===== src/rtl/rice_core_pkg.sv =====
// rice_core_pkg: shared types and constants for the rice core pipeline.
// Latency: n/a (types only).
// Backpressure: n/a (types only).
// Contents: ALU command/source enums, ALU operation struct, RV32I opcodes.
package rice_core_pkg;

  localparam logic [6:0] RICE_CORE_OPCODE_LUI    = 7'b0110111;
  localparam logic [6:0] RICE_CORE_OPCODE_AUIPC  = 7'b0010111;
  localparam logic [6:0] RICE_CORE_OPCODE_OP_IMM = 7'b0010011;
  localparam logic [6:0] RICE_CORE_OPCODE_OP     = 7'b0110011;

  // ADD and NONE encode as zero so a cleared register reads {ADD, NONE, NONE}.
  typedef enum logic [2:0] {
    ALU_ADD = 3'd0,
    ALU_SUB = 3'd1,
    ALU_AND = 3'd2,
    ALU_OR  = 3'd3,
    ALU_XOR = 3'd4
  } rice_core_alu_command;

  typedef enum logic [1:0] {
    SRC_NONE = 2'd0,
    SRC_RS   = 2'd1,
    SRC_PC   = 2'd2,
    SRC_IMM  = 2'd3
  } rice_core_alu_source;

  typedef struct packed {
    rice_core_alu_command command;
    rice_core_alu_source  source_1;
    rice_core_alu_source  source_2;
  } rice_core_alu_operation;

  localparam rice_core_alu_operation RICE_CORE_ALU_NOP = '{ALU_ADD, SRC_NONE, SRC_NONE};

endpackage


===== src/rtl/rice_core_decoder.sv =====
// rice_core_decoder: combinational RV32I decode of the ALU subset (LUI/AUIPC/OP-IMM/OP).
// Latency: 0 cycles (pure combinational).
// Backpressure: none; output follows i_inst.
// Ports: i_inst in; o_imm, o_alu_operation, o_illegal, o_rd_write out.
module rice_core_decoder
  import rice_core_pkg::*;
(
  input  logic [31:0]            i_inst,
  output logic [31:0]            o_imm,
  output rice_core_alu_operation o_alu_operation,
  output logic                   o_illegal,
  output logic                   o_rd_write
);

  logic [6:0] opcode;
  logic [2:0] funct3;
  logic [6:0] funct7;
  logic [4:0] rd;
  logic [31:0] imm_u;
  logic [31:0] imm_i;

  assign opcode = i_inst[6:0];
  assign funct3 = i_inst[14:12];
  assign funct7 = i_inst[31:25];
  assign rd     = i_inst[11:7];
  assign imm_u  = {i_inst[31:12], 12'b0};
  assign imm_i  = {{20{i_inst[31]}}, i_inst[31:20]};

  // Every supported opcode ends in 2'b11, so a full 7-bit compare also
  // rejects compressed encodings (inst[1:0] != 11).
  always_comb begin
    o_imm           = '0;
    o_alu_operation = RICE_CORE_ALU_NOP;
    o_illegal       = 1'b1;
    case (opcode)
      RICE_CORE_OPCODE_LUI: begin
        o_imm           = imm_u;
        o_alu_operation = '{ALU_ADD, SRC_NONE, SRC_IMM};
        o_illegal       = 1'b0;
      end
      RICE_CORE_OPCODE_AUIPC: begin
        o_imm           = imm_u;
        o_alu_operation = '{ALU_ADD, SRC_PC, SRC_IMM};
        o_illegal       = 1'b0;
      end
      RICE_CORE_OPCODE_OP_IMM: begin
        o_illegal = 1'b0;
        case (funct3)
          3'b000:  o_alu_operation = '{ALU_ADD, SRC_RS, SRC_IMM};
          3'b100:  o_alu_operation = '{ALU_XOR, SRC_RS, SRC_IMM};
          3'b110:  o_alu_operation = '{ALU_OR,  SRC_RS, SRC_IMM};
          3'b111:  o_alu_operation = '{ALU_AND, SRC_RS, SRC_IMM};
          default: o_illegal = 1'b1;
        endcase
        // Illegal encodings must present imm=0 and the NOP operation.
        if (!o_illegal) o_imm = imm_i;
      end
      RICE_CORE_OPCODE_OP: begin
        o_illegal = 1'b0;
        case ({funct7, funct3})
          10'b0000000_000: o_alu_operation = '{ALU_ADD, SRC_RS, SRC_RS};
          10'b0100000_000: o_alu_operation = '{ALU_SUB, SRC_RS, SRC_RS};
          10'b0000000_100: o_alu_operation = '{ALU_XOR, SRC_RS, SRC_RS};
          10'b0000000_110: o_alu_operation = '{ALU_OR,  SRC_RS, SRC_RS};
          10'b0000000_111: o_alu_operation = '{ALU_AND, SRC_RS, SRC_RS};
          default:         o_illegal = 1'b1;
        endcase
      end
      default: begin
        o_illegal = 1'b1;
      end
    endcase
  end

  assign o_rd_write = !o_illegal && (rd != 5'd0);

endmodule


===== src/rtl/rice_core_decode_stage.sv =====
// rice_core_decode_stage: decode stage, one registered output slot between fetch and execute.
// Latency: 1 cycle from accepted instruction to o_valid; 1 instruction/cycle sustained.
// Backpressure: o_ready = !o_valid || i_ready; a held slot stays stable; i_flush drops held and incoming.
// Ports: i_clk/i_rst; fetch side i_valid/o_ready/i_pc/i_inst; execute side o_valid/i_ready and
//        decoded payload o_pc/o_rd/o_rs1/o_rs2/o_imm/o_alu_operation/o_rd_write/o_illegal.
module rice_core_decode_stage
  import rice_core_pkg::*;
#(
  parameter int XLEN = 32  // only 32 is meaningful (RV32I immediates)
) (
  input  logic                   i_clk,
  input  logic                   i_rst,
  input  logic                   i_flush,
  input  logic                   i_valid,
  output logic                   o_ready,
  input  logic [XLEN-1:0]        i_pc,
  input  logic [31:0]            i_inst,
  output logic                   o_valid,
  input  logic                   i_ready,
  output logic [XLEN-1:0]        o_pc,
  output logic [4:0]             o_rd,
  output logic [4:0]             o_rs1,
  output logic [4:0]             o_rs2,
  output logic [XLEN-1:0]        o_imm,
  output rice_core_alu_operation o_alu_operation,
  output logic                   o_rd_write,
  output logic                   o_illegal
);

  logic [31:0]            dec_imm;
  rice_core_alu_operation dec_alu_operation;
  logic                   dec_illegal;
  logic                   dec_rd_write;
  logic                   load;

  rice_core_decoder u_decoder (
    .i_inst          (i_inst),
    .o_imm           (dec_imm),
    .o_alu_operation (dec_alu_operation),
    .o_illegal       (dec_illegal),
    .o_rd_write      (dec_rd_write)
  );

  assign o_ready = !o_valid || i_ready;
  assign load    = i_valid && o_ready && !i_flush;

  always_ff @(posedge i_clk or posedge i_rst) begin
    if (i_rst) begin
      o_valid         <= 1'b0;
      o_pc            <= '0;
      o_rd            <= '0;
      o_rs1           <= '0;
      o_rs2           <= '0;
      o_imm           <= '0;
      o_alu_operation <= RICE_CORE_ALU_NOP;
      o_rd_write      <= 1'b0;
      o_illegal       <= 1'b0;
    end else begin
      // Flush wins over both load and retire; payload is left stale.
      if (i_flush)      o_valid <= 1'b0;
      else if (load)    o_valid <= 1'b1;
      else if (i_ready) o_valid <= 1'b0;

      if (load) begin
        o_pc            <= i_pc;
        o_rd            <= i_inst[11:7];
        o_rs1           <= i_inst[19:15];
        o_rs2           <= i_inst[24:20];
        o_imm           <= XLEN'(dec_imm);
        o_alu_operation <= dec_alu_operation;
        o_rd_write      <= dec_rd_write;
        o_illegal       <= dec_illegal;
      end
    end
  end

endmodule


===== config.mk =====
export PLATFORM = ihp-sg13g2
export DESIGN_NAME = rice_core_decode_stage
export DESIGN_NICKNAME = d
export VERILOG_FILES = /design/src/rtl/rice_core_pkg.sv /design/src/rtl/rice_core_decoder.sv /design/src/rtl/rice_core_decode_stage.sv
export SDC_FILE = /design/constraint.sdc
export NUM_CORES = 1
export LEC_CHECK = 0
export ABC_AREA = 1
export BUFFER_PORTS_ARGS = -buffer_cell sg13g2_buf_2
export CORE_ASPECT_RATIO = 1.1
export CORE_MARGIN = 20
export CORE_UTILIZATION = 53
export DETAILED_ROUTE_END_ITERATION = 8
export GPL_TIMING_DRIVEN = 0
export HOLD_SLACK_MARGIN = 0.02
export PLACE_DENSITY = 0.95
export RECOVER_POWER = 100
export REMOVE_ABC_BUFFERS = 1
export SETUP_SLACK_MARGIN = 0.4
export SLEW_MARGIN = 5
export SYNTH_ARGS = -nofsm -noshare
export SYNTH_HDL_FRONTEND = slang
export SYNTH_SLANG_ARGS = --single-unit

===== constraint.sdc =====
create_clock -name i_clk -period 5.88 [get_ports i_clk]
set_clock_uncertainty 0.15 [all_clocks]
set_input_delay 0.294 -clock i_clk [delete_from_list [all_inputs] [get_ports i_clk]]
set_output_delay 0.294 -clock i_clk [all_outputs]
set_load 0.02 [all_outputs]

==> results of run 1 <==
-- kinds of logic (layout without fill, tap and decap cells) --
group | after synthesis | in the layout | share of synthesized area
and+or+nand+nor | 92 | 92 | 0.111
DFF | 89 | 89 | 0.649
AOI/OAI and AO/OA | 54 | 54 | 0.0793
buffers and inverters | 44 | 308 | 0.0500
muxes | 41 | 41 | 0.111
-- power groups by stage --
stage                     logic (W)  registers [W]  clock network, W
final                      0.000181       0.000904          0.000363
after detailed placement   0.000167       0.000911                 0
after global placement     0.000164       0.000912                 0
after global routing       0.000194       0.000908          0.000388
after floorplan           0.0000546       0.000944                 0
after CTS                  0.000190       0.000904          0.000365
-- per-layer routing --
metal	up-vias	global-route usage	part of all wire
Metal4	2	0.00656	0.043
Metal5	-	0	0.00028
Metal1	1680	-	-
Metal2	1529	0.301	0.55
Metal3	95	0.147	0.41
-- synthesized netlist by cell type --
| cell type | n |
|---|---|
| dfrbpq_1 | 89 |
| nand2_1 | 54 |
| mux2_1 | 41 |
| inv_1 | 28 |
| o21ai_1 | 27 |
| a22oi_1 | 21 |
| nor2_1 | 12 |
| nand3_1 | 11 |
| buf_2 | 10 |
| a21oi_1 | 5 |
| nor2b_1 | 4 |
| buf_8 | 3 |
| nor3_2 | 3 |
| buf_1 | 2 |
| nand2_2 | 2 |
| nand2b_1 | 2 |
| nor2_2 | 2 |
| a21oi_2 | 1 |
| inv_2 | 1 |
| nor3_1 | 1 |
| nor4_1 | 1 |
-- state kept, by name, summed over array words and instances, names as in the netlist --
name / count
o_rs1: 5
o_rd: 5
o_rs2: 5
o_valid: 1
o_illegal: 1
o_imm: 32
o_rd_write: 1
o_alu_operation: 7
o_pc: 32
-- placed cells by master, fill, tap and decap left out --
cell | synthesis | final
inv_1 | 28 | 35
nor4_1 | 1 | 1
inv_2 | 1 | 1
buf_4 | 0 | 1
mux2_1 | 41 | 41
a22oi_1 | 21 | 21
dfrbpq_1 | 89 | 89
dlygate4sd3_1 | 0 | 56
a21oi_2 | 1 | 1
buf_1 | 2 | 133
buf_2 | 10 | 66
nor2_2 | 2 | 2
buf_8 | 3 | 16
a21oi_1 | 5 | 5
nand2_2 | 2 | 2
nand3_1 | 11 | 11
nor2_1 | 12 | 12
nor3_1 | 1 | 1
nand2b_1 | 2 | 2
nor3_2 | 3 | 3
nor2b_1 | 4 | 4
nand2_1 | 54 | 54
o21ai_1 | 27 | 27
-- stage by stage --
| stage | utilization | instance area [um2] | worst slack [ns] | hold slack, ns | total power (W) |
|---|---|---|---|---|---|
| finish | 0.779 | 9450 | 3.53 | 0.0360 | 0.00145 |
| global route | 0.779 | 9450 | 3.40 | 0.0234 | 0.00149 |
| CTS | 0.791 | 9600 | 3.59 | 0.0203 | 0.00146 |
| detailed placement | 0.682 | 8270 | 3.55 | 0.133 | 0.00108 |
| global placement | 0.657 | 7980 | 0.877 | 0.128 | 0.00108 |
| floorplan | - | 6540 | 2.06 | 0.180 | 0.000999 |
-- area by class of cell --
cell class	count	area (um2)	share of cell area
multi-input combinational	187	2020	0.214
sequential	89	4360	0.461
clock inverter	7	38.1	0.00403
clock buffer	17	392	0.0415
timing repair buffer	255	2480	0.262
inverter	29	160	0.0169
-- worst max path at each step --
stage                     end  slack, ns  cells after the start
floorplan           o_imm[11]       2.06                      5
global placement    o_imm[11]       0.88                      7
detailed placement  o_imm[11]       3.55                     13
CTS                 o_imm[11]       3.59                     14
global route        o_imm[17]       3.40                     14
finish              o_imm[11]       3.53                     14
-- worst register-to-register path, stage delays in order (launching register included) --
cell	delay (ns)
dfrbpq_1	0.19
nand2b_1	0.12
nand2_1	0.06
buf_1	0.15
buf_1	0.19
buf_1	0.22
inv_1	0.06
buf_1	0.14
buf_1	0.18
nand3_1	0.08
buf_1	0.19
buf_1	0.23
nand2_1	0.09
==> key figures, run 1 <==
Critical path
  • Setup crit end kind: flop
  • Worst-path fanout max: 8
  • RR Endpoint: o_imm[17]
  • Type of origin of the critical path: primary input
  • Crit-path cells: dlygate4sd3_1 > buf_1 > nor2_1 > nand2_1 > buf_1 > buf_1 > buf_1 > inv_1 > buf_1 > buf_1 > nand3_1 > buf_1 > buf_1 > o21ai_1
  • CP required: 5.93 ns
  • WP data arrival: 2.40 ns
  • CP peak stage delay: 0.37 ns
  • Worst R2R Path Depth: 12
  • Crit-path slowest cell: dlygate4sd3_1
  • Worst setup path start: i_flush
  • Most frequent CP cell: buf_1
  • Worst R2R Setup Slack: 3.71 ns
  • Worst r2r src: o_valid
  • CP Class: in2reg
  • Worst Path Buf+Inv: 10
  • CP top delay family: buffers and inverters

Floorplan
  • # rows: 30
  • Die width: 147 um
  • DIE AREA: 23300 um2
  • Initial core utilization: 0.554
  • I/O Pins: 159
  • Placeable Area: 12100 um2
  • Tap Cells: 0
  • Die H: 158 um

Cells and area
  • Ant diodes: 0
  • Fraction of final layout cells sized beyond drive strength 1: 0.158
  • Area grow syn2layout: 40.7%
  • Nets: 648
  • Fin cells: 584
  • Fill count: 493

Outcome
  • Violated checks: fanout limit
  • Status: finished, violations left

Route
  • Post-route ant nets: 0
  • Iteration count of the initial detailed-routing pass: 4
  • Residual DRC: 0
  • 1st-iter DRT viols: 177
  • Wire length on Metal2: 9860 um
  • Metal3 routed WL: 7340 um
  • Metal4 Routed Length: 770 um
  • Drt wl/cell: 30.8 um
  • Via count: 3306
  • Via/cell ratio: 5.66
  • Routed WL: 18000 um

Power and ir drop
  • Peak VDD IR: 3.58 mV
  • Logic pwr share: 0.125
  • Power per cell area: 153 nW/um2
  • Net switching power: 0.000271 W
  • Leakage power: 250 nW
  • Clock power frac: 0.251
  • Sw Share: 0.187
  • Internal power: 0.00118 W
  • Seq pwr share: 0.624

Global route
  • Total grt overflow: 0
  • Initial antenna violation count: 0
  • Vias in the first global route: 3515
  • First-pass GRT wire length: 26900 um
  • Pin count of the biggest net entering global routing: 17
  • GR Util All Layers: 0.108

Placed design
  • Dpl cells: 504
  • IO Port Bufs: 158
  • Placer Congestion: 0.571
  • Post-DP HPWL: 12900 um

Synthesis
  • Top cells by area, synth: dfrbpq_1 65%, mux2_1 11%, nand2_1 5.8%
  • Post-synth top area cell: dfrbpq_1
  • Mapped Avg Cell Area: 21.0 um2
  • Synth unique cells: 21
  • Yosys reg bits: 89
  • Post-synthesis sequential area ratio: 0.649
  • Synth Warn #: 1
  • Cells after Synth: 320
  • Mapped Area: 6720 um2
  • Share of the synthesized area in the top cell type: 0.649

STA
  • Unrepaired setup endpoints after global routing: false
  • Max Fclk: 425 MHz
  • Crit path time final: 2.35 ns
  • Worst-margin pin slew: 0.482 ns
  • Final setup viols: 0
  • Relative slew slack: 0.808
  • Fin. Hold Viols: 0
  • Tcrit/Tclk final: 0.400
  • Total negative slack: 0 ns
  • Fin. max-slew vios: 0
  • Pins over their fanout limit: 1

Clocking
  • CTS clock-pin slew for the worst setup and hold paths: 0.04 ns
  • CTS buffer count: 17
  • Post-CTS sizing: 0
  • CTS Buffer Depth: 2
  • Hold buffer count at cts: 55
  • CTS tree: built
  • Post-CTS Setup Repair Bufs: 0
  • Htree depth: 4
  • Worst skew pair latency: 0.33 ns
  • CTS root buf: buf_4
  • Clock sinks: 89

Hold path
  • Hold path endpoint: o_alu_operation[6]
  • Worst Hold Class: in2reg
  • HP Start: i_inst[14]
  • Cells on Worst Hold Path: 3

Job
  • MaxCap Viol Count: 0
Power figures use the tool's default switching activity.
==> run 2, diff against run 1 <==
--- a/config.mk
+++ b/config.mk
@@ -9,11 +9,11 @@
 export BUFFER_PORTS_ARGS = -buffer_cell sg13g2_buf_2
 export CORE_ASPECT_RATIO = 1.1
 export CORE_MARGIN = 20
-export CORE_UTILIZATION = 53
+export CORE_UTILIZATION = 45
 export DETAILED_ROUTE_END_ITERATION = 8
 export GPL_TIMING_DRIVEN = 0
 export HOLD_SLACK_MARGIN = 0.02
-export PLACE_DENSITY = 0.95
+export PLACE_DENSITY = 0.88
 export RECOVER_POWER = 100
 export REMOVE_ABC_BUFFERS = 1
 export SETUP_SLACK_MARGIN = 0.4
==> constraint.sdc (replaced) <==
create_clock -name i_clk -period 2.06 [get_ports i_clk]
set_clock_uncertainty 0.15 [all_clocks]
set_input_delay 0.103 -clock i_clk [delete_from_list [all_inputs] [get_ports i_clk]]
set_output_delay 0.103 -clock i_clk [all_outputs]
set_load 0.02 [all_outputs]
==> run 2 against run 1 <==
Compared with the run above: the run still ends with fanout limit unresolved; final cell count up 3.1%; final area is 3.7% higher; sequential share of layout area is 1.6 points lower; sequential power increased to 2.9 times the previous value; die area increased by 13%; setup slack got worse by 3.2 ns; clock power increased to 2.9 times the previous value; sequential cell count did not move; clock-buffer cell count is the same; global-route usage is 0.95 points lower; total power rose to 2.9 times the previous value; hold slack improved by 0.0068 ns; highest routed layer is now Metal4.
==> key figures, run 2 (synthesized netlist as in run 1, its figures left out) <==
Critical path
  • Worst R2R Path Depth: 13 (+1)
  • CP required: 2.13 ns (-3.80 ns)
  • Worst R2R Setup Slack: 0.34 ns (-3.37 ns)
  • Type of origin of the critical path: flop
  • WP data arrival: 1.79 ns (-0.61 ns)
  • Worst setup path start: o_valid
  • Worst r2r src: o_valid
  • Crit-path cells: nand2b_1 > nand2_1 > buf_8 > buf_1 > buf_8 > inv_1 > buf_4 > buf_8 > buf_8 > nand3_1 > buf_4 > buf_1 > nand2_1
  • CP Class: reg2reg
  • Crit-path slowest cell: dfrbpq_1
  • CP peak stage delay: 0.18 ns (-0.19 ns)
  • Most frequent CP cell: buf_8
  • Worst-path fanout max: 8 (unchanged)
  • Setup crit end kind: flop
  • RR Endpoint: o_imm[22]

Global route
  • GR Util All Layers: 0.0983 (-0.00952)
  • Vias in the first global route: 3520 (+0.14%)
  • Total grt overflow: 0 (unchanged)
  • Pin count of the biggest net entering global routing: 17 (unchanged)
  • First-pass GRT wire length: 27900 um (+3.7%)
  • Initial antenna violation count: 0 (unchanged)

STA
  • Final WS setup: 0.336 ns (-3.19 ns)
  • Unrepaired setup endpoints after global routing: false
  • Fin. Hold Viols: 0 (unchanged)
  • Tcrit/Tclk final: 0.837
  • Pins over their fanout limit: 1 (unchanged)
  • Fin. max-slew vios: 0 (unchanged)
  • Final setup viols: 0 (unchanged)
  • Crit path time final: 1.72 ns
  • Relative slew slack: 0.784 (-0.0240)
  • Worst-margin pin slew: 0.542 ns (+0.0601 ns)
  • Max Fclk: 580 MHz

Cells and area
  • Register area: 4360 um2 (unchanged)
  • Fraction of final layout cells sized beyond drive strength 1: 0.173 (+0.0152)
  • Fin cells: 602 (+3.1%)
  • Final instance area: 9800 um2 (+3.7%)
  • Most frequent cells in the layout: 126 x buf_1, 89 x dfrbpq_1, 68 x buf_2
  • Area grow syn2layout: 45.9%
  • Layout Utilization: 0.676 (-0.102)
  • Most common cell after layout, fill and taps aside: buf_1
  • Fill count: 685 (+39%)
  • Nets: 666 (+2.8%)
  • Ant diodes: 0 (unchanged)
  • Multi-input gate area: 2020 um2 (-0.36%)
  • Top flop regs: o_imm: 32 flops, o_pc: 32 flops, o_alu_operation: 7 flops

Clocking
  • CTS tree: built
  • Clock sinks: 89 (unchanged)
  • CTS root buf: buf_4
  • CTS Buffer Depth: 2 (unchanged)
  • CTS buffer count: 17 (unchanged)
  • CTS clock-pin slew for the worst setup and hold paths: 0.04 ns (about the same)
  • Worst skew pair latency: 0.34 ns (about the same)
  • Htree depth: 4 (unchanged)

Power and ir drop
  • Total power: 0.00416 W (+190%)
  • Peak VDD IR: 6.24 mV (+74%)
  • Leakage power: 373 nW (+50%)
  • Power per cell area: 424 nW/um2 (+180%)

Route
  • Metal3 routed WL: 7430 um (+1.2%)
  • Metal4 Routed Length: 1110 um (+44%)
  • Via/cell ratio: 5.94 (+5.0%)
  • Routed WL: 19400 um (+7.7%)
  • Post-route ant nets: 0 (unchanged)
  • Iteration count of the initial detailed-routing pass: 4 (unchanged)
  • Wire length on Metal2: 10800 um (+9.8%)
  • Residual DRC: 0 (unchanged)
  • Via count: 3578 (+8.2%)
  • Drt wl/cell: 32.2 um (+4.5%)
  • 1st-iter DRT viols: 232 (+31%)

Floorplan
  • Die width: 157 um (+6.2%)
  • Die H: 168 um (+6.4%)
  • Initial core utilization: 0.464 (-0.0898)
  • # rows: 33 (+10%)
  • I/O Pins: 159 (unchanged)
  • Placeable Area: 14500 um2 (+19%)
  • DIE AREA: 26300 um2 (+13%)
  • Tap Cells: 0 (unchanged)

Outcome
  • Status: finished, violations left
  • Violated checks: fanout limit

Job
  • MaxCap Viol Count: 0 (unchanged)

Hold path
  • Cells on Worst Hold Path: 7 (+4)
  • Hold path endpoint: o_alu_operation[6]
  • Worst Hold Class: in2reg
  • HP Start: i_inst[1]

Placed design
  • DP Area: 8260 um2 (-0.18%)
  • Post-DP HPWL: 13700 um (+6.2%)
  • Placer Congestion: 0.566 (-0.81%)
  • Dpl ws: -0.340 ns (-3.89 ns)
  • Dpl cells: 502 (-0.40%)
  • IO Port Bufs: 158 (unchanged)
[run 2: cell count changes in the layout (fill, tap and decap cells not counted)]
cell / delta
buf_8: +4
nor3_2: -1
buf_2: +2
buf_1: -7
dlygate4sd2_1: +2
buf_4: +7
dlygate4sd3_1: +10
nor3_1: +1
[run 2: where the power goes]
part,switching (W),total [W],internal (W)
clock,0.000443,0.00104,0.000596
combinational,0.000283,0.000538,0.000255
sequential,0.0000574,0.00258,0.00252
total,0.000783,0.00416,0.00338
[run 2: routing by layer]
| layer | vias to the layer above | share of wire | global-route usage |
|---|---|---|---|
| Metal4 | 0 | 0.057 | 0.00793 |
| Metal1 | 1712 | - | - |
| Metal2 | 1701 | 0.56 | 0.273 |
| Metal3 | 165 | 0.38 | 0.130 |
| Metal5 | - | 0 | 0 |
[run 2: cell type report]
| class | instances | area share |
|---|---|---|
| Clock inverter | 7 | 0.00389 |
| Clock buffer | 17 | 0.0400 |
| Inverter | 29 | 0.0163 |
| Timing Repair Buffer | 273 | 0.289 |
| Multi-Input combinational cell | 187 | 0.206 |
| Sequential cell | 89 | 0.445 |
[run 2: worst max path at each step]
stage	slack, ns	endpoint
2_1_floorplan	-1.67	o_imm[11]
3_3_place_gp	-2.89	o_imm[11]
3_5_place_dp	-0.34	o_imm[18]
4_1_cts	0.40	o_imm[18]
5_1_grt	0.22	o_imm[18]
6_report	0.34	o_imm[22]
[run 2: repair_timing]
| item | CTS | global route |
|---|---|---|
| setup buffers | 1 | 7 |
| hold buffers | 68 | 0 |
| endpoints found under the setup margin | 42 | 21 |
| endpoints found under the hold margin | 87 | 0 |
| gates resized for setup | 23 | 9 |
| pin swaps | 0 | 2 |
[run 2: stage by stage]
step,setup TNS [ns],hold slack (ns)
6_report,0,0.0428
5_1_grt,0,0.0519
4_1_cts,0,0.0280
3_5_place_dp,-5.27,0.0769
3_3_place_gp,-178.12,0.0714
2_1_floorplan,-73.90,0.00572
[run 2: worst max-delay path: cells and delay by family (launching register included)]
family	cells	cell delay, ns
buf+inv	9	0.96
simple gates	4	0.33
flops	1	0.18
